$ cat config.mk
export PLATFORM = ihp-sg13g2
export DESIGN_NAME = airlock_cycle_ctrl
export DESIGN_NICKNAME = d
export VERILOG_FILES = /design/src/rtl/airlock_cycle_ctrl.sv
export SDC_FILE = /design/constraint.sdc
export NUM_CORES = 1
export LEC_CHECK = 0
export ABC_AREA = 1
export ABC_CLOCK_PERIOD_IN_PS = 3150
export BUFFER_PORTS_ARGS = -buffer_cell sg13g2_buf_2
export CELL_PAD_IN_SITES_DETAIL_PLACEMENT = 1
export CELL_PAD_IN_SITES_GLOBAL_PLACEMENT = 2
export CORE_UTILIZATION = 38
export CTS_CLUSTER_DIAMETER = 50
export DETAILED_ROUTE_END_ITERATION = 10
export PLACE_DENSITY_LB_ADDON = 0.1
export SLEW_MARGIN = 20
export SYNTH_ARGS = -nofsm -noshare
export SYNTH_HDL_FRONTEND = slang
export SYNTH_SLANG_ARGS = --single-unit
$ cat constraint.sdc
create_clock -name clock -period 3.15 [get_ports clock]
set_input_delay 0.1575 -clock clock [delete_from_list [all_inputs] [get_ports clock]]
set_output_delay 0.1575 -clock clock [all_outputs]
set_load 0.01 [all_outputs]
$ cat src/rtl/airlock_cycle_ctrl.sv
// Airlock cycle controller. Sequences departure or arrival door cycles with pressure
// equalisation, dwell-qualified door closing, equalisation timeout and abort-to-restore.
module airlock_cycle_ctrl #(
    parameter int PW       = 8,
    parameter int P_LOW    = 10,
    parameter int P_HI_MIN = 90,
    parameter int P_HI_MAX = 110,
    parameter int DWELL    = 5,
    parameter int TIMEOUT  = 1024,
    parameter int CW       = 11
) (
    input  logic          clock,
    input  logic          reset,
    input  logic          start,
    input  logic          mode,
    input  logic          abort,
    input  logic          odClosed,
    input  logic          idClosed,
    input  logic [PW-1:0] pressure,
    output logic          busy,
    output logic          done,
    output logic          fault,
    output logic          startPressurizing,
    output logic          startDepressurizing,
    output logic [3:0]    state
);
    typedef enum logic [3:0] {
        IDLE       = 4'd0,
        PREP       = 4'd1,
        EQ1        = 4'd2,
        NEAR_OPEN  = 4'd3,
        NEAR_CLOSE = 4'd4,
        EQ2        = 4'd5,
        FAR_OPEN   = 4'd6,
        FAR_CLOSE  = 4'd7,
        RESTORE    = 4'd8,
        FAULT      = 4'd9
    } state_t;

    localparam logic [PW-1:0] LOW_T      = PW'(P_LOW);
    localparam logic [PW-1:0] HI_MIN_T   = PW'(P_HI_MIN);
    localparam logic [PW-1:0] HI_MAX_T   = PW'(P_HI_MAX);
    localparam logic [CW-1:0] DWELL_LAST = CW'(DWELL - 1);
    localparam logic [CW-1:0] TO_LAST    = CW'(TIMEOUT - 1);
    localparam logic [CW-1:0] CNT_MAX    = '1;

    state_t        st_q, st_d;
    logic          mode_q, mode_d;
    logic [CW-1:0] cnt_q, cnt_d;
    logic          aborted_q, aborted_d;
    logic          pend_q, pend_d;
    logic          busy_d, done_d, fault_d;
    logic [1:0]    pump_d;
    logic          cnt_en, cnt_zero, reenter;

    logic is_low, is_high, above_band, doors_closed;
    logic near_closed, far_closed, at_near, at_far;
    logic timed, take_abort;

    assign is_low       = pressure < LOW_T;
    assign is_high      = (pressure > HI_MIN_T) && (pressure < HI_MAX_T);
    assign above_band   = pressure >= HI_MAX_T;
    assign doors_closed = odClosed & idClosed;
    assign near_closed  = mode_q ? odClosed : idClosed;
    assign far_closed   = mode_q ? idClosed : odClosed;
    assign at_near      = mode_q ? is_low : is_high;
    assign at_far       = mode_q ? is_high : is_low;
    assign timed        = (st_q == EQ1) || (st_q == EQ2) || (st_q == RESTORE);
    // An aborted restore is not re-entered, so a held abort cannot starve the timeout.
    assign take_abort   = (abort | pend_q) & doors_closed & ~((st_q == RESTORE) & aborted_q);
    assign state        = st_q;

    // {press, depress}: toward high pumps out only when above the band.
    function automatic logic [1:0] pump_dir(input logic to_high, input logic above);
        if (to_high && !above) pump_dir = 2'b10;
        else                   pump_dir = 2'b01;
    endfunction

    always_comb begin
        st_d      = st_q;
        mode_d    = mode_q;
        busy_d    = busy;
        done_d    = 1'b0;
        fault_d   = fault;
        pump_d    = {startPressurizing, startDepressurizing};
        aborted_d = aborted_q;
        pend_d    = pend_q;
        cnt_en    = 1'b0;
        cnt_zero  = 1'b0;
        reenter   = 1'b0;
        cnt_d     = cnt_q;
        case (st_q)
            IDLE: begin
                if (start) begin
                    busy_d    = 1'b1;
                    mode_d    = mode;
                    aborted_d = 1'b0;
                    pend_d    = 1'b0;
                    st_d      = PREP;
                end
            end
            FAULT: begin
                pump_d = 2'b00;
                if (abort && doors_closed) begin
                    fault_d = 1'b0;
                    busy_d  = 1'b0;
                    st_d    = IDLE;
                end
            end
            default: begin
                if (timed && cnt_q == TO_LAST) begin
                    pump_d  = 2'b00;
                    fault_d = 1'b1;
                    pend_d  = 1'b0;
                    st_d    = FAULT;
                end else if (take_abort) begin
                    pump_d    = 2'b00;
                    aborted_d = 1'b1;
                    pend_d    = 1'b0;
                    st_d      = RESTORE;
                    reenter   = 1'b1;
                end else begin
                    if (abort && !doors_closed) pend_d = 1'b1;
                    case (st_q)
                        PREP: begin
                            if (doors_closed) begin
                                if (at_near) st_d = NEAR_OPEN;
                                else begin
                                    st_d   = EQ1;
                                    pump_d = pump_dir(!mode_q, above_band);
                                end
                            end
                        end
                        EQ1: begin
                            cnt_en = 1'b1;
                            if (at_near) begin
                                pump_d = 2'b00;
                                st_d   = NEAR_OPEN;
                            end else pump_d = pump_dir(!mode_q, above_band);
                        end
                        NEAR_OPEN: begin
                            if (!near_closed) begin
                                cnt_en = 1'b1;
                                if (cnt_q == DWELL_LAST) st_d = NEAR_CLOSE;
                            end else cnt_zero = 1'b1;
                        end
                        NEAR_CLOSE: begin
                            if (near_closed) begin
                                st_d   = EQ2;
                                pump_d = pump_dir(mode_q, above_band);
                            end
                        end
                        EQ2: begin
                            cnt_en = 1'b1;
                            if (at_far) begin
                                pump_d = 2'b00;
                                st_d   = FAR_OPEN;
                            end else pump_d = pump_dir(mode_q, above_band);
                        end
                        FAR_OPEN: begin
                            if (!far_closed) begin
                                cnt_en = 1'b1;
                                if (cnt_q == DWELL_LAST) st_d = FAR_CLOSE;
                            end else cnt_zero = 1'b1;
                        end
                        FAR_CLOSE: begin
                            if (far_closed) begin
                                if (!mode_q) begin
                                    st_d   = RESTORE;
                                    pump_d = pump_dir(1'b1, above_band);
                                end else begin
                                    done_d = 1'b1;
                                    busy_d = 1'b0;
                                    st_d   = IDLE;
                                end
                            end
                        end
                        RESTORE: begin
                            cnt_en = 1'b1;
                            if (is_high) begin
                                pump_d = 2'b00;
                                done_d = ~aborted_q;
                                busy_d = 1'b0;
                                st_d   = IDLE;
                            end else pump_d = pump_dir(1'b1, above_band);
                        end
                        default: ;
                    endcase
                end
            end
        endcase
        if (st_d != st_q || reenter || cnt_zero) cnt_d = '0;
        else if (cnt_en && cnt_q != CNT_MAX)      cnt_d = cnt_q + 1'b1;
    end

    always_ff @(posedge clock or negedge reset) begin
        if (!reset) begin
            st_q                <= IDLE;
            mode_q              <= 1'b0;
            cnt_q               <= '0;
            aborted_q           <= 1'b0;
            pend_q              <= 1'b0;
            busy                <= 1'b0;
            done                <= 1'b0;
            fault               <= 1'b0;
            startPressurizing   <= 1'b0;
            startDepressurizing <= 1'b0;
        end else begin
            st_q                <= st_d;
            mode_q              <= mode_d;
            cnt_q               <= cnt_d;
            aborted_q           <= aborted_d;
            pend_q              <= pend_d;
            busy                <= busy_d;
            done                <= done_d;
            fault               <= fault_d;
            startPressurizing   <= pump_d[1];
            startDepressurizing <= pump_d[0];
        end
    end
endmodule

# ---- Word level (Yosys, flattened, before mapping)
# Cells that the tools add are included.
dict set report classes {
  n_addsub 1
  magnitude_cmp 4
  n_eq_ne 26
  muxes 80
  bitwise 9
  n_reduce_logical 29
}
# cell count
set ops {}
lappend ops {{$mux 4} 15}
lappend ops {{$mux 1} 38}
lappend ops {{$pmux 4 s8} 1}
lappend ops {{$mux 2} 13}
lappend ops {{$ne 5x5->1 const B} 5}
lappend ops {{$mux 11} 2}
lappend ops {{$eq 4x3->1 const B} 4}
lappend ops {{$pmux 1 s2} 7}
lappend ops {{$pmux 2 s6} 1}
lappend ops {{$add 11x1->11 const B} 1}
lappend ops {{$eq 11x10->1 const B} 1}
lappend ops {{$eq 11x3->1 const B} 1}
lappend ops {{$ne 11x11->1 const B} 1}
lappend ops {{$reduce_bool 9->1} 1}
lappend ops {{$eq 4x2->1 const B} 2}
lappend ops {{$eq 4x4->1 const B} 2}
lappend ops {{$ge 8x7->1 const B} 1}
lappend ops {{$gt 8x7->1 const B} 1}
lappend ops {{$lt 8x4->1 const B} 1}
lappend ops {{$lt 8x7->1 const B} 1}
lappend ops {{$ne 4x4->1 const B} 2}
lappend ops {{$pmux 4 s2} 1}
lappend ops {{$reduce_and 8->1} 1}
lappend ops {{$reduce_bool 4->1} 2}
lappend ops {{22 further kinds} 44}
dict set report totals {
  regBits 23
  in_bits 15
  out_inout_bits 9
  word_cells 159
}

# ---- Longest topological paths before layout
# Gate-level depths: netlist of the first run.
dict set report depth {
  ltp_word 13
  mapped_depth 18
  mapped_depth_nobuf 16
}

# ---- Worst setup path before layout of the first run
# OpenSTA, ideal clock, no wires.
dict set report synth_timing {
  path_kind {register to register}
  start {register st_q[1], in the netlist state[1]}
  end {register cnt_q[10]}
  arrival_ns 1.359
  required_ns 3.032
  setup_slack_ns 1.672
  path_stages_with_launch 17
  period_less_slack_ns 1.478
  path_cell_list {dfrbpq_1 -> buf_16 -> nor2_2 -> inv_2 -> nor2_2 -> inv_4 -> nor2_2 -> inv_2 -> nand3_1 -> a21oi_2 -> nand2_2 -> a21oi_1 -> nand3_1 -> nor2_2 -> nand2_2 -> buf_8 -> nor2b_2}
}
dict set report synth_via {
  elab_chain_cells 11
}
# element line_no
set synth_lines {}
lappend synth_lines {{start: declaration} 47} ;# state_t st_q, st_d;
lappend synth_lines {{start signal: assignment} 209} ;# st_q <= st_d;
lappend synth_lines {{$eq 4x4->1} {68, 70, 124}}
lappend synth_lines {{$and 1x1->1} 70} ;# assign take_abort = (abort | pend_q) & doors_closed & ~((st_q == RESTORE) & aborted_q);
lappend synth_lines {{$not 1->1} 70}
lappend synth_lines {{$and 1x1->1} 70}
lappend synth_lines {{$mux 4} 116} ;# end else if (take_abort) begin
lappend synth_lines {{$mux 4} 111} ;# if (timed && cnt_q == TO_LAST) begin
lappend synth_lines {{$pmux 4 s2} 92} ;# case (st_q)
lappend synth_lines {{$ne 4x4->1} 192} ;# if (st_d != st_q || reenter || cnt_zero) cnt_d = '0;
lappend synth_lines {{$logic_or 1x1->1 (2 in a row)} 192}
lappend synth_lines {{$mux 11 / $reduce_bool 2->1 (equally long branches)} n/a}
lappend synth_lines {{end signal: assignment} 211} ;# cnt_q <= cnt_d;
lappend synth_lines {{end: declaration} 49} ;# logic [CW-1:0] cnt_q, cnt_d;
# Parallel ways exist; a longest one is shown, timed or not.
# A chain may end at the register's enable or synchronous reset.

# ---- Worst setup path in the final report of the first run
dict set report layout_timing {
  start {register st_q[1], in the netlist state[1]}
  end {register cnt_q[9]}
}
dict set report layout_via {
  elab_chain_cells 11
}
# element line_no
set layout_lines {}
lappend layout_lines {{$eq 4x4->1} {68, 70, 124}}
lappend layout_lines {{$and 1x1->1} 70}
lappend layout_lines {{$not 1->1} 70}
lappend layout_lines {{$and 1x1->1} 70}
lappend layout_lines {{$mux 4} 116}
lappend layout_lines {{$mux 4} 111}
lappend layout_lines {{$pmux 4 s2 *} 92}
lappend layout_lines {{net st_d[0]} 47}
lappend layout_lines {{$ne 4x4->1 *} 192}
lappend layout_lines {{$logic_or 1x1->1 * (2 in a row)} 192}
lappend layout_lines {{$mux 11 / $reduce_bool 2->1 (equally long branches)} n/a}
# The timed path passes the listed nets; every way through them passes the cells marked *.

==> results of run 1 <==
[cell families after synthesis]
family          count (synthesis)  share of synthesized area, %
compound gates                 31                          9.27
xor+xnor                        7                          3.07
buf+inv                        38                          8.45
flops                          23                          34.1
simple gates                  175                          45.1
[final timing paths]
check | from | to | slack [ns] | depth (start not counted)
max | state[1] | cnt_q[9] | 1.13 | 17
min | mode | mode_q | 0.13 | 3
max reg2reg | state[1] | cnt_q[9] | 1.13 | 17
min reg2reg | startPressurizing | startPressurizing | 0.31 | 2
max in group asynchronous | reset | cnt_q[4] | 2.41 | 3
min in group asynchronous | reset | cnt_q[3] | 0.16 | 1
[cell usage in the layout, fill, tap and decap left out]
cell type and instances:
a21o_1 3, a21oi_1 14, a21oi_2 1, a22oi_1 5, and2_1 2, buf_1 5, buf_2 23, buf_4 5
dfrbpq_1 23, inv_1 31, inv_2 5, inv_4 1, nand2_1 66, nand2_2 7, nand2b_1 5, nand3_1 19
nand3b_1 4, nand4_1 2, nor2_1 38, nor2_2 7, nor2b_1 7, nor2b_2 11, nor3_1 5, nor3_2 1
nor4_1 1, o21ai_1 8, xnor2_1 6, xor2_1 1
[power groups by stage]
| stage | clock network (mW) | logic, mW | registers, mW |
|---|---|---|---|
| finish | 0.127 | 0.445 | 0.511 |
| global route | 0.140 | 0.512 | 0.516 |
| CTS | 0.130 | 0.454 | 0.511 |
| detailed placement | 0 | 0.451 | 0.517 |
| global placement | 0 | 0.454 | 0.516 |
| floorplan | 0 | 0.353 | 0.520 |
[area by class of cell]
class	count	share of cell area, %
clock buffer	5	2.04
clock inverter	1	0.153
inverter	36	5.91
multi-input combinational	213	53.4
sequential	23	31.7
timing repair buffer	28	6.88
[layer usage]
layer | GRT usage, % | vias up | wire length (um)
Metal1 | - | 946 | -
Metal2 | 16.7 | 779 | 4090
Metal3 | 8.90 | 13 | 2770
Metal4 | 0 | 0 | 58
Metal5 | 0 | - | 0
[flip-flops by register name, summed over array words and instances, names as in the netlist]
name and cells:
cnt_q 11, done 1, state 4, startPressurizing 1
pend_q 1, aborted_q 1, mode_q 1, startDepressurizing 1
busy 1, fault 1
[worst register-to-register path: stages, from the launching register on]
cell and delay (ns):
dfrbpq_1 0.21, buf_1 0.18, nor2_2 0.07, inv_2 0.04, nor2_2 0.04, inv_4 0.04
nor2_2 0.06, inv_2 0.05, nand3_1 0.21, nand2_1 0.15, nand3b_1 0.16, nor2_2 0.16
nor2b_2 0.06, nand2_1 0.06, nand2_2 0.05, nand2_2 0.06, buf_1 0.23, nor2b_2 0.06
[through the flow]
step | setup slack (ns) | cells | util [%] | area (um^2)
2_1_floorplan | 1.67 | 274 | - | 3310
3_3_place_gp | 1.11 | 300 | 41.4 | 3480
3_5_place_dp | 1.14 | 300 | 41.4 | 3480
4_1_cts | 1.11 | 306 | 42.4 | 3560
5_1_grt | 0.840 | 306 | 42.4 | 3560
6_report | 1.13 | 306 | 42.4 | 3560
==> flow_results.xml, run 1 <==
<?xml version="1.0" encoding="UTF-8"?>
<metrics>
  <group name="run_status">
    <metric name="outcome" unit="">complete, no violations</metric>
  </group>
  <group name="cells_and_area">
    <metric name="final_antenna_diode_count" unit="">0</metric>
    <metric name="layout.nets" unit="">322</metric>
    <metric name="final-seq-area" unit="um^2">1130</metric>
    <metric name="fill_cells" unit="">667</metric>
    <metric name="layout-drive-gt1-share" unit="%">19.9</metric>
    <metric name="area_growth_syn_to_layout" unit="%">7.68</metric>
    <metric name="multiInputGateArea" unit="um^2">1900</metric>
  </group>
  <group name="power_and_ir_drop">
    <metric name="switching_power" unit="mW">0.387</metric>
    <metric name="sequentialPowerShare" unit="%">47.2</metric>
    <metric name="powerDensity" unit="nW/um^2">304</metric>
    <metric name="leakagePower" unit="nW">283</metric>
    <metric name="switching_share" unit="%">35.8</metric>
    <metric name="power_report.internal_total" unit="mW">0.695</metric>
    <metric name="clock_network_power_share" unit="%">11.7</metric>
    <metric name="max-vdd-ir-drop" unit="mV">2.11</metric>
    <metric name="power_frac_comb" unit="%">41.1</metric>
    <metric name="design_power_total" unit="mW">1.08</metric>
  </group>
  <group name="floorplan">
    <metric name="start_util" unit="%">39.3</metric>
    <metric name="die-area" unit="um^2">16500</metric>
    <metric name="coreArea" unit="um^2">8400</metric>
    <metric name="nWellTaps" unit="">0</metric>
    <metric name="die_width" unit="um">128</metric>
    <metric name="top_level_ports" unit="">24</metric>
    <metric name="row_count" unit="">24</metric>
    <metric name="die_height" unit="um">128</metric>
  </group>
  <group name="critical_path">
    <metric name="critical_path.max_stage_delay" unit="ns">0.23</metric>
    <metric name="cp_top_family" unit="">simple AND/OR/NAND/NOR gates</metric>
    <metric name="timing.critical_path.fanout_max" unit="">8</metric>
    <metric name="worst_setup_path_end_kind" unit="">register</metric>
    <metric name="startpoint_class_of_the_critical_path" unit="">register</metric>
    <metric name="path_common_cell" unit="">nor2_2</metric>
    <metric name="crit_chain" unit="">buf_1 -&gt; nor2_2 -&gt; inv_2 -&gt; nor2_2 -&gt; inv_4 -&gt; nor2_2 -&gt; inv_2 -&gt; nand3_1 -&gt; nand2_1 -&gt; nand3b_1 -&gt; nor2_2 -&gt; nor2b_2 -&gt; nand2_1 -&gt; nand2_2 -&gt; nand2_2 -&gt; buf_1 -&gt; nor2b_2</metric>
    <metric name="critPathKind" unit="">reg2reg</metric>
    <metric name="worst_ep_required" unit="ns">3.22</metric>
    <metric name="timing.critical_path.arrival" unit="ns">2.08</metric>
    <metric name="critical_path_buf_inv_count" unit="">5</metric>
    <metric name="timing.critical_path.slowest_stage_cell" unit="">buf_1</metric>
  </group>
  <group name="logic_synthesis">
    <metric name="synth-seq-cells" unit="">23</metric>
    <metric name="syn-num-nets" unit="">289</metric>
    <metric name="syn-cell-area" unit="um^2">3310</metric>
    <metric name="synth_most_common_cell" unit="">nand2_1</metric>
    <metric name="yosys.cell_types.count" unit="">27</metric>
    <metric name="ys.flop_type" unit="">dfrbpq_1</metric>
    <metric name="yosysWarningCount" unit="">1</metric>
    <metric name="synth.yosys.seq_area_share" unit="%">34.1</metric>
    <metric name="synthesis.instances" unit="">274</metric>
    <metric name="post-synth-top-area-fraction" unit="%">34.1</metric>
    <metric name="synth_area_leader_cell" unit="">dfrbpq_1</metric>
    <metric name="synth.cells.most_frequent" unit="">nand2_1, nor2_1, inv_1</metric>
    <metric name="synthesized_area_divided_by_synthesized_cell_count" unit="um^2">12.1</metric>
    <metric name="synth.top_cells.by_area" unit="">dfrbpq_1, nand2_1, nor2_1</metric>
  </group>
  <group name="detailed_routing">
    <metric name="post_drt_via_cell_ratio" unit="">5.68</metric>
    <metric name="wire_per_inst" unit="um">22.6</metric>
    <metric name="drt_first_pass_iters" unit="">4</metric>
    <metric name="drt_wl_total" unit="mm">6.92</metric>
    <metric name="post-route-drc-count" unit="">0</metric>
    <metric name="routed-via-count" unit="">1738</metric>
    <metric name="final_antenna_net_count" unit="">0</metric>
    <metric name="drtIter0Drc" unit="">83</metric>
  </group>
  <group name="sta">
    <metric name="rsz0062_at_grt" unit="">false</metric>
    <metric name="tightest_slew" unit="ns">0.411</metric>
    <metric name="setup_violations" unit="">0</metric>
    <metric name="max_freq" unit="MHz">496</metric>
    <metric name="hold_ws" unit="ns">0.129</metric>
    <metric name="period_share" unit="%">64.0</metric>
    <metric name="setup_tns_after_final_layout" unit="ns">0</metric>
    <metric name="final_hold_viol_count" unit="">0</metric>
    <metric name="post-route-min-period" unit="ns">2.02</metric>
    <metric name="maxSlewHeadroom" unit="%">83.6</metric>
    <metric name="clock-skew-final" unit="ns">0.00732</metric>
    <metric name="pins_over_their_fanout_limit" unit="">0</metric>
    <metric name="slew_violations" unit="">0</metric>
  </group>
  <group name="clock_network">
    <metric name="clock_sink_count" unit="">23</metric>
    <metric name="cts.root.buffer_cell" unit="">buf_4</metric>
    <metric name="tritoncts" unit="">built</metric>
    <metric name="htree_num_levels" unit="">2</metric>
    <metric name="clk_pin_slew_worst_paths" unit="ns">0.05</metric>
    <metric name="worstSkewPairLatency" unit="ns">0.19</metric>
    <metric name="cts.repair_timing.setup_buffer_count" unit="">0</metric>
    <metric name="cts-root-to-sink-buffers" unit="">2</metric>
    <metric name="total_cts_buffers" unit="">5</metric>
    <metric name="post_cts_resized" unit="">0</metric>
    <metric name="cts-hold-fix-buffers" unit="">0</metric>
  </group>
  <group name="grt">
    <metric name="grt_start_max_net_pins" unit="">9</metric>
    <metric name="number_of_global_route_vias_before_repair" unit="">1822</metric>
    <metric name="grt_util_all_layers" unit="%">6.16</metric>
    <metric name="grt_overflow_total" unit="">0</metric>
    <metric name="grt_first_pass_wirelength" unit="mm">11.2</metric>
    <metric name="grt_antenna_before_repair" unit="">0</metric>
  </group>
  <group name="place">
    <metric name="dp_hpwl" unit="mm">5.89</metric>
    <metric name="placement.io_buffers" unit="">23</metric>
    <metric name="gp_congestion" unit="">0.439</metric>
  </group>
  <group name="run">
    <metric name="maxCapViolCount" unit="">0</metric>
  </group>
  <group name="min_path">
    <metric name="hold_path_class" unit="">in2reg</metric>
  </group>
</metrics>
Note: power is estimated with default switching activity, not from simulation.
==> run 2: changes to the inputs <==
--- a/config.mk
+++ b/config.mk
@@ -5,12 +5,12 @@
 export SDC_FILE = /design/constraint.sdc
 export NUM_CORES = 1
 export LEC_CHECK = 0
-export ABC_AREA = 1
-export ABC_CLOCK_PERIOD_IN_PS = 3150
+export ABC_AREA = 0
+export ABC_CLOCK_PERIOD_IN_PS = 1840
 export BUFFER_PORTS_ARGS = -buffer_cell sg13g2_buf_2
 export CELL_PAD_IN_SITES_DETAIL_PLACEMENT = 1
 export CELL_PAD_IN_SITES_GLOBAL_PLACEMENT = 2
-export CORE_UTILIZATION = 38
+export CORE_UTILIZATION = 34
 export CTS_CLUSTER_DIAMETER = 50
 export DETAILED_ROUTE_END_ITERATION = 10
 export PLACE_DENSITY_LB_ADDON = 0.1
==> constraint.sdc (replaced) <==
create_clock -name clock -period 1.84 [get_ports clock]
set_input_delay 0.092 -clock clock [delete_from_list [all_inputs] [get_ports clock]]
set_output_delay 0.092 -clock clock [all_outputs]
set_load 0.01 [all_outputs]
==> run 2 against run 1 <==
Compared with the run above: maximum frequency up 17%; largest cell class unchanged; first-iteration DRC count up 60%; highest routed layer unchanged; critical endpoint is now cnt_q[0]; global-route usage up 0.74 points; critical path depth down 9; clock skew up 0.0087 ns; register-to-register slack worse by 1.0 ns; synthesized cell count down 1.8%.
==> flow_results.xml, run 2 <==
<?xml version="1.0" encoding="UTF-8"?>
<metrics>
  <group name="run_status">
    <metric name="outcome" unit="">complete, no violations</metric>
  </group>
  <group name="clock_network">
    <metric name="clk_pin_slew_worst_paths" unit="ns">0.06</metric>
    <metric name="cts-root-to-sink-buffers" unit="">2</metric>
    <metric name="worstSkewPairLatency" unit="ns">0.20</metric>
    <metric name="total_cts_buffers" unit="">5</metric>
    <metric name="clock_sink_count" unit="">23</metric>
    <metric name="cts-hold-fix-buffers" unit="">0</metric>
    <metric name="cts.root.buffer_cell" unit="">buf_4</metric>
    <metric name="htree_num_levels" unit="">2</metric>
    <metric name="tritoncts" unit="">built</metric>
  </group>
  <group name="critical_path">
    <metric name="r2r_startpoint" unit="">cnt_q[2]</metric>
    <metric name="timing.critical_path.slowest_stage_cell" unit="">or4_1</metric>
    <metric name="critPathKind" unit="">reg2reg</metric>
    <metric name="crit_chain" unit="">nand4_1 -&gt; or4_1 -&gt; a21oi_2 -&gt; nor3_1 -&gt; mux2_1 -&gt; nand3b_1 -&gt; buf_2 -&gt; nor3_1</metric>
    <metric name="timing.critical_path.from" unit="">cnt_q[2]</metric>
    <metric name="worst_setup_path_end_kind" unit="">register</metric>
    <metric name="timing.critical_path.fanout_max" unit="">8</metric>
    <metric name="worst_ep_required" unit="ns">1.90</metric>
    <metric name="startpoint_class_of_the_critical_path" unit="">register</metric>
    <metric name="path_common_cell" unit="">nor3_1</metric>
    <metric name="critical_path.max_stage_delay" unit="ns">0.30</metric>
    <metric name="timing.critical_path.arrival" unit="ns">1.78</metric>
  </group>
  <group name="place">
    <metric name="gp_congestion" unit="">0.467</metric>
    <metric name="dp_hpwl" unit="mm">7.64</metric>
    <metric name="post-place-cells" unit="">312</metric>
    <metric name="pre_cts_slack" unit="ns">0.114</metric>
    <metric name="dpl_cell_area" unit="um^2">3940</metric>
    <metric name="placement.io_buffers" unit="">23</metric>
  </group>
  <group name="sta">
    <metric name="worst_slack" unit="ns">0.121</metric>
    <metric name="max_freq" unit="MHz">582</metric>
    <metric name="maxSlewHeadroom" unit="%">88.1</metric>
    <metric name="slew_violations" unit="">0</metric>
    <metric name="pins_over_their_fanout_limit" unit="">0</metric>
    <metric name="final_hold_viol_count" unit="">0</metric>
    <metric name="clock-skew-final" unit="ns">0.0160</metric>
    <metric name="period_share" unit="%">93.4</metric>
    <metric name="setup_tns_after_final_layout" unit="ns">0</metric>
    <metric name="setup_violations" unit="">0</metric>
    <metric name="tightest_slew" unit="ns">0.299</metric>
    <metric name="post-route-min-period" unit="ns">1.72</metric>
    <metric name="rsz0062_at_grt" unit="">true</metric>
    <metric name="hold_ws" unit="ns">0.0782</metric>
  </group>
  <group name="detailed_routing">
    <metric name="post-route-drc-count" unit="">0</metric>
    <metric name="routed-via-count" unit="">2153</metric>
    <metric name="post_drt_via_cell_ratio" unit="">6.75</metric>
    <metric name="drt_wl_total" unit="mm">9.45</metric>
    <metric name="drt_first_pass_iters" unit="">4</metric>
    <metric name="wire_per_inst" unit="um">29.6</metric>
    <metric name="drtIter0Drc" unit="">133</metric>
    <metric name="final_antenna_net_count" unit="">0</metric>
  </group>
  <group name="cells_and_area">
    <metric name="layout.nets" unit="">335</metric>
    <metric name="fill_cells" unit="">809</metric>
    <metric name="area_growth_syn_to_layout" unit="%">10.8</metric>
    <metric name="design_area" unit="um^2">4040</metric>
    <metric name="final-seq-area" unit="um^2">1130</metric>
    <metric name="final_common_cell" unit="">buf_1</metric>
    <metric name="top_register" unit="">cnt_q</metric>
    <metric name="final_antenna_diode_count" unit="">0</metric>
    <metric name="layout-drive-gt1-share" unit="%">17.9</metric>
    <metric name="multiInputGateArea" unit="um^2">2300</metric>
    <metric name="most-common-layout-cells" unit="">buf_1, buf_2, nand2_1</metric>
    <metric name="largest_reg_flops" unit="">11</metric>
    <metric name="stdcell_count" unit="">319</metric>
    <metric name="utilization" unit="%">38.4</metric>
  </group>
  <group name="floorplan">
    <metric name="die_width" unit="um">139</metric>
    <metric name="die_height" unit="um">139</metric>
    <metric name="nWellTaps" unit="">0</metric>
    <metric name="row_count" unit="">27</metric>
    <metric name="top_level_ports" unit="">24</metric>
    <metric name="coreArea" unit="um^2">10500</metric>
    <metric name="start_util" unit="%">34.6</metric>
    <metric name="die-area" unit="um^2">19200</metric>
  </group>
  <group name="grt">
    <metric name="grt_first_pass_wirelength" unit="mm">15.1</metric>
    <metric name="number_of_global_route_vias_before_repair" unit="">2297</metric>
    <metric name="grt_start_max_net_pins" unit="">9</metric>
    <metric name="grt_overflow_total" unit="">0</metric>
    <metric name="grt_antenna_before_repair" unit="">0</metric>
    <metric name="grt_util_all_layers" unit="%">6.90</metric>
  </group>
  <group name="logic_synthesis">
    <metric name="synth.yosys.seq_area_share" unit="%">30.9</metric>
    <metric name="synthesis.instances" unit="">269</metric>
    <metric name="synth_most_common_cell" unit="">nand2_1</metric>
    <metric name="synth_comb_area_leader" unit="">simple AND/OR/NAND/NOR gates</metric>
    <metric name="synth.cells.most_frequent" unit="">nand2_1, dfrbpq_1, nor2_1</metric>
    <metric name="ys.flop_type" unit="">dfrbpq_1</metric>
    <metric name="synth_compound_gate_area_share" unit="%">15.8</metric>
    <metric name="basic_gate_share_of_the_synthesized_area_counting_and_or_nand_and_nor_cells" unit="%">39.5</metric>
    <metric name="syn-num-nets" unit="">284</metric>
    <metric name="syn-cell-area" unit="um^2">3650</metric>
    <metric name="synth-seq-cells" unit="">23</metric>
    <metric name="synth_xor_area_share" unit="%">3.98</metric>
    <metric name="yosys.cell_types.count" unit="">37</metric>
    <metric name="synthesized_area_divided_by_synthesized_cell_count" unit="um^2">13.6</metric>
    <metric name="synth.top_cells.by_area" unit="">dfrbpq_1, o21ai_1, nand2_1</metric>
    <metric name="yosysWarningCount" unit="">1</metric>
    <metric name="post-synth-top-area-fraction" unit="%">30.9</metric>
    <metric name="synth_area_leader_cell" unit="">dfrbpq_1</metric>
    <metric name="post_synth_mux_area_share" unit="%">3.53</metric>
  </group>
  <group name="power_and_ir_drop">
    <metric name="switching_share" unit="%">35.5</metric>
    <metric name="leakagePower" unit="nW">387</metric>
    <metric name="power_report.internal_total" unit="mW">1.25</metric>
    <metric name="clock_network_power_share" unit="%">11.4</metric>
    <metric name="max-vdd-ir-drop" unit="mV">3.64</metric>
    <metric name="switching_power" unit="mW">0.686</metric>
    <metric name="design_power_total" unit="mW">1.93</metric>
    <metric name="power_frac_comb" unit="%">43.8</metric>
    <metric name="sequentialPowerShare" unit="%">44.8</metric>
    <metric name="powerDensity" unit="nW/um^2">478</metric>
  </group>
  <group name="run">
    <metric name="maxCapViolCount" unit="">0</metric>
  </group>
  <group name="min_path">
    <metric name="holdCritStartpoint" unit="">mode</metric>
    <metric name="hold_path_class" unit="">in2reg</metric>
  </group>
</metrics>
-- run 2: cell types whose count changed in the layout (fill, tap and decap cells not counted), sizes merged, moves of 10 or more --
cell | before | now
and2 | 2 | 12
buf | 33 | 63
inv | 37 | 10
nand2 | 73 | 26
nand4 | 2 | 13
nor2 | 45 | 25
nor2b | 18 | 7
nor3 | 6 | 25
o21ai | 8 | 21
-- run 2: cell type report --
| type | instances | area share (%) |
|---|---|---|
| multi-input cells | 223 | 56.9 |
| flip-flops and latches | 23 | 27.9 |
| repair buffers | 58 | 12.1 |
| clock buffers | 5 | 1.80 |
| inverters | 9 | 1.21 |
| clock inverters | 1 | 0.135 |
-- run 2: power groups by stage --
stage	clock network (mW)	logic (mW)	registers [mW]
2_1_floorplan	0	0.590	0.862
3_3_place_gp	0	0.841	0.873
3_5_place_dp	0	0.836	0.876
4_1_cts	0.225	0.842	0.866
5_1_grt	0.246	0.936	0.877
6_report	0.220	0.847	0.865
-- run 2: layer usage --
metal / share of wire [%] / wire (um) / track usage, %
Metal3: 46 / 4360 / 10.8
Metal5: 0 / 0 / 0
Metal4: 3.1 / 290 / 0
Metal2: 51 / 4800 / 17.6
-- run 2: logic make-up (layout without fill, tap and decap cells) --
logic type,Yosys count,after routing
AOI/OAI and AO/OA,57,57
xor gates and xnor gates,10,10
buffers and inverters,23,73
DFF,23,23
muxes,7,7
and+or+nand+nor,149,149
-- run 2: path summary, 6_finish.rpt --
path,cells past startpoint,slack [ns],end
worst max-delay path,8,0.12,cnt_q[0]
worst min-delay path,2,0.08,mode_q
worst max register to register,8,0.12,cnt_q[0]
worst min register to register,2,0.30,aborted_q
max in group asynchronous,2,1.42,cnt_q[7]
min in group asynchronous,1,0.13,cnt_q[1]
-- run 2: repair_timing --
item,in CTS,in global routing
endpoints found under the setup margin,0,11
gates resized for setup,0,4
setup buffers,0,1
endpoints found under the hold margin,0,0
-- run 2: worst max-delay path, delay by kind of cell (launching register included) --
family          cells  cell delay [ns]
compound gates      1             0.18
flops               1             0.23
mux                 1             0.13
simple gates        5             0.86
buf+inv             1             0.17
==> run 3: changes to the inputs <==
--- a/config.mk
+++ b/config.mk
@@ -14,6 +14,7 @@
 export CTS_CLUSTER_DIAMETER = 50
 export DETAILED_ROUTE_END_ITERATION = 10
 export PLACE_DENSITY_LB_ADDON = 0.1
+export SETUP_SLACK_MARGIN = 0.2
 export SLEW_MARGIN = 20
 export SYNTH_ARGS = -nofsm -noshare
 export SYNTH_HDL_FRONTEND = slang
==> run 3 against run 2 <==
Compared with the run above: sequential cell count unchanged; via count grew 4.1%; clock-buffer cell count is the same; hold slack better by 0.0026 ns; clock power barely moved; global-route usage rose by 0.11 points; combinational power up 15%; critical path type unchanged.
==> flow_results.xml, run 3 (synthesis gave the netlist of run 2 again) <==
<?xml version="1.0" encoding="UTF-8"?>
<metrics>
  <group name="sta">
    <metric name="tightest_slew" unit="ns">0.304</metric>
    <metric name="final_hold_viol_count" unit="">0</metric>
    <metric name="setup_violations" unit="">0</metric>
    <metric name="rsz0062_at_grt" unit="">true</metric>
    <metric name="period_share" unit="%">86.7</metric>
    <metric name="hold_ws" unit="ns">0.0808</metric>
    <metric name="pins_over_their_fanout_limit" unit="">0</metric>
    <metric name="maxSlewHeadroom" unit="%">87.9</metric>
    <metric name="slew_violations" unit="">0</metric>
    <metric name="worst_slack" unit="ns">0.245</metric>
    <metric name="max_freq" unit="MHz">627</metric>
    <metric name="setup_tns_after_final_layout" unit="ns">0</metric>
    <metric name="clock-skew-final" unit="ns">0.0147</metric>
    <metric name="post-route-min-period" unit="ns">1.60</metric>
  </group>
  <group name="grt">
    <metric name="grt_overflow_total" unit="">0</metric>
    <metric name="grt_util_all_layers" unit="%">7.01</metric>
    <metric name="grt_start_max_net_pins" unit="">9</metric>
    <metric name="grt_first_pass_wirelength" unit="mm">15.4</metric>
    <metric name="grt_antenna_before_repair" unit="">0</metric>
    <metric name="number_of_global_route_vias_before_repair" unit="">2315</metric>
  </group>
  <group name="critical_path">
    <metric name="critical_path.max_stage_delay" unit="ns">0.21</metric>
    <metric name="critical_path_buf_inv_count" unit="">3</metric>
    <metric name="timing.critical_path.slowest_stage_cell" unit="">dfrbpq_2</metric>
    <metric name="crit_chain" unit="">nor4_2 -&gt; nand4_1 -&gt; buf_2 -&gt; o21ai_1 -&gt; nand4_1 -&gt; mux2_1 -&gt; nand3b_1 -&gt; buf_8 -&gt; buf_1 -&gt; nor3_2</metric>
    <metric name="timing.critical_path.arrival" unit="ns">1.68</metric>
    <metric name="timing.critical_path.fanout_max" unit="">8</metric>
    <metric name="worst_ep_required" unit="ns">1.92</metric>
    <metric name="path_common_cell" unit="">nand4_1</metric>
    <metric name="critPathKind" unit="">reg2reg</metric>
    <metric name="startpoint_class_of_the_critical_path" unit="">register</metric>
    <metric name="rrSetupSlack" unit="ns">0.24</metric>
    <metric name="r2r_startpoint" unit="">cnt_q[6]</metric>
    <metric name="worst_setup_path_end_kind" unit="">register</metric>
    <metric name="cp_top_family" unit="">simple AND/OR/NAND/NOR gates</metric>
    <metric name="timing.critical_path.from" unit="">cnt_q[6]</metric>
  </group>
  <group name="detailed_routing">
    <metric name="wire_per_inst" unit="um">28.4</metric>
    <metric name="drt_first_pass_iters" unit="">4</metric>
    <metric name="final_antenna_net_count" unit="">0</metric>
    <metric name="drtIter0Drc" unit="">154</metric>
    <metric name="drt_wl_total" unit="mm">9.93</metric>
    <metric name="routed-via-count" unit="">2241</metric>
    <metric name="post-route-drc-count" unit="">0</metric>
    <metric name="post_drt_via_cell_ratio" unit="">6.42</metric>
  </group>
  <group name="cells_and_area">
    <metric name="final_antenna_diode_count" unit="">0</metric>
    <metric name="final_common_cell" unit="">buf_1</metric>
    <metric name="final-seq-area" unit="um^2">1140</metric>
    <metric name="fill_cells" unit="">815</metric>
    <metric name="most-common-layout-cells" unit="">buf_1, buf_2, nand2_1</metric>
    <metric name="utilization" unit="%">41.5</metric>
    <metric name="top_register" unit="">cnt_q</metric>
    <metric name="area_growth_syn_to_layout" unit="%">19.9</metric>
    <metric name="design_area" unit="um^2">4370</metric>
    <metric name="stdcell_count" unit="">349</metric>
    <metric name="largest_reg_flops" unit="">11</metric>
    <metric name="layout.nets" unit="">365</metric>
    <metric name="layout-drive-gt1-share" unit="%">23.2</metric>
    <metric name="multiInputGateArea" unit="um^2">2340</metric>
  </group>
  <group name="clock_network">
    <metric name="clock_sink_count" unit="">23</metric>
    <metric name="cts-hold-fix-buffers" unit="">0</metric>
    <metric name="total_cts_buffers" unit="">5</metric>
    <metric name="worstSkewPairLatency" unit="ns">0.20</metric>
    <metric name="tritoncts" unit="">built</metric>
    <metric name="cts-root-to-sink-buffers" unit="">2</metric>
    <metric name="clk_pin_slew_worst_paths" unit="ns">0.06</metric>
    <metric name="cts.root.buffer_cell" unit="">buf_4</metric>
    <metric name="htree_num_levels" unit="">2</metric>
  </group>
  <group name="power_and_ir_drop">
    <metric name="switching_power" unit="mW">0.723</metric>
    <metric name="powerDensity" unit="nW/um^2">470</metric>
    <metric name="switching_share" unit="%">35.2</metric>
    <metric name="clock_network_power_share" unit="%">10.7</metric>
    <metric name="leakagePower" unit="nW">366</metric>
    <metric name="sequentialPowerShare" unit="%">42.0</metric>
    <metric name="power_frac_comb" unit="%">47.3</metric>
    <metric name="power_report.internal_total" unit="mW">1.33</metric>
    <metric name="design_power_total" unit="mW">2.05</metric>
    <metric name="max-vdd-ir-drop" unit="mV">3.49</metric>
  </group>
  <group name="place">
    <metric name="placement.io_buffers" unit="">23</metric>
    <metric name="post-place-cells" unit="">312</metric>
    <metric name="pre_cts_slack" unit="ns">0.114</metric>
    <metric name="dp_hpwl" unit="mm">7.64</metric>
    <metric name="gp_congestion" unit="">0.467</metric>
    <metric name="dpl_cell_area" unit="um^2">3940</metric>
  </group>
  <group name="floorplan">
    <metric name="die_height" unit="um">139</metric>
    <metric name="row_count" unit="">27</metric>
    <metric name="coreArea" unit="um^2">10500</metric>
    <metric name="die_width" unit="um">139</metric>
    <metric name="start_util" unit="%">34.6</metric>
    <metric name="nWellTaps" unit="">0</metric>
    <metric name="top_level_ports" unit="">24</metric>
    <metric name="die-area" unit="um^2">19200</metric>
  </group>
  <group name="min_path">
    <metric name="hold_path_class" unit="">in2reg</metric>
    <metric name="holdCritStartpoint" unit="">mode</metric>
  </group>
  <group name="run">
    <metric name="maxCapViolCount" unit="">0</metric>
  </group>
  <group name="run_status">
    <metric name="outcome" unit="">complete, no violations</metric>
  </group>
</metrics>
[run 3: cell types whose count changed in the layout (fill, tap and decap cells not counted), sizes merged]
cell / delta
buf: +30
[run 3: timing repair]
item	in CTS	in global routing
pin swaps	3	12
setup buffers	6	25
endpoints found under the setup margin	14	14
resized for setup	8	25
[run 3: path summary, 6_finish.rpt]
check	endpoint	depth (start not counted)
setup / recovery	cnt_q[3]	10
hold / removal	mode_q	2
setup reg to reg	cnt_q[3]	10
hold reg to reg	aborted_q	2
max in group asynchronous	cnt_q[7]	2
min in group asynchronous	cnt_q[1]	1
[run 3: routing by layer]
layer | part of all wire [%] | track usage [%] | vias up | wire, um
Metal5 | 0 | 0 | - | 0
Metal2 | 54 | 18.1 | 1065 | 5410
Metal1 | - | - | 1144 | -
Metal3 | 44 | 10.8 | 32 | 4390
Metal4 | 1.3 | 0 | 0 | 126
[run 3: cell type report]
class                           instances  area share [%]
Clock buffer                            5            1.66
Clock inverter                          1           0.124
Inverter                                9            1.12
Multi-Input combinational cell        223            53.6
Sequential cell                        23            26.2
Timing Repair Buffer                   88            17.3
[run 3: worst register-to-register path: stages (launching register included)]
cell and delay (ns):
dfrbpq_2 0.21, nor4_2 0.16, nand4_1 0.11, buf_2 0.11, o21ai_1 0.12, nand4_1 0.17, mux2_1 0.17, nand3b_1 0.16
buf_8 0.13, buf_1 0.08, nor3_2 0.08
[run 3: power groups by stage]
stage                     logic (mW)  clock network, mW  registers, mW
after global placement         0.841                  0          0.873
after floorplan                0.590                  0          0.862
final                          0.972              0.219          0.863
after global routing            1.07              0.246          0.875
after CTS                      0.856              0.225          0.868
after detailed placement       0.836                  0          0.876
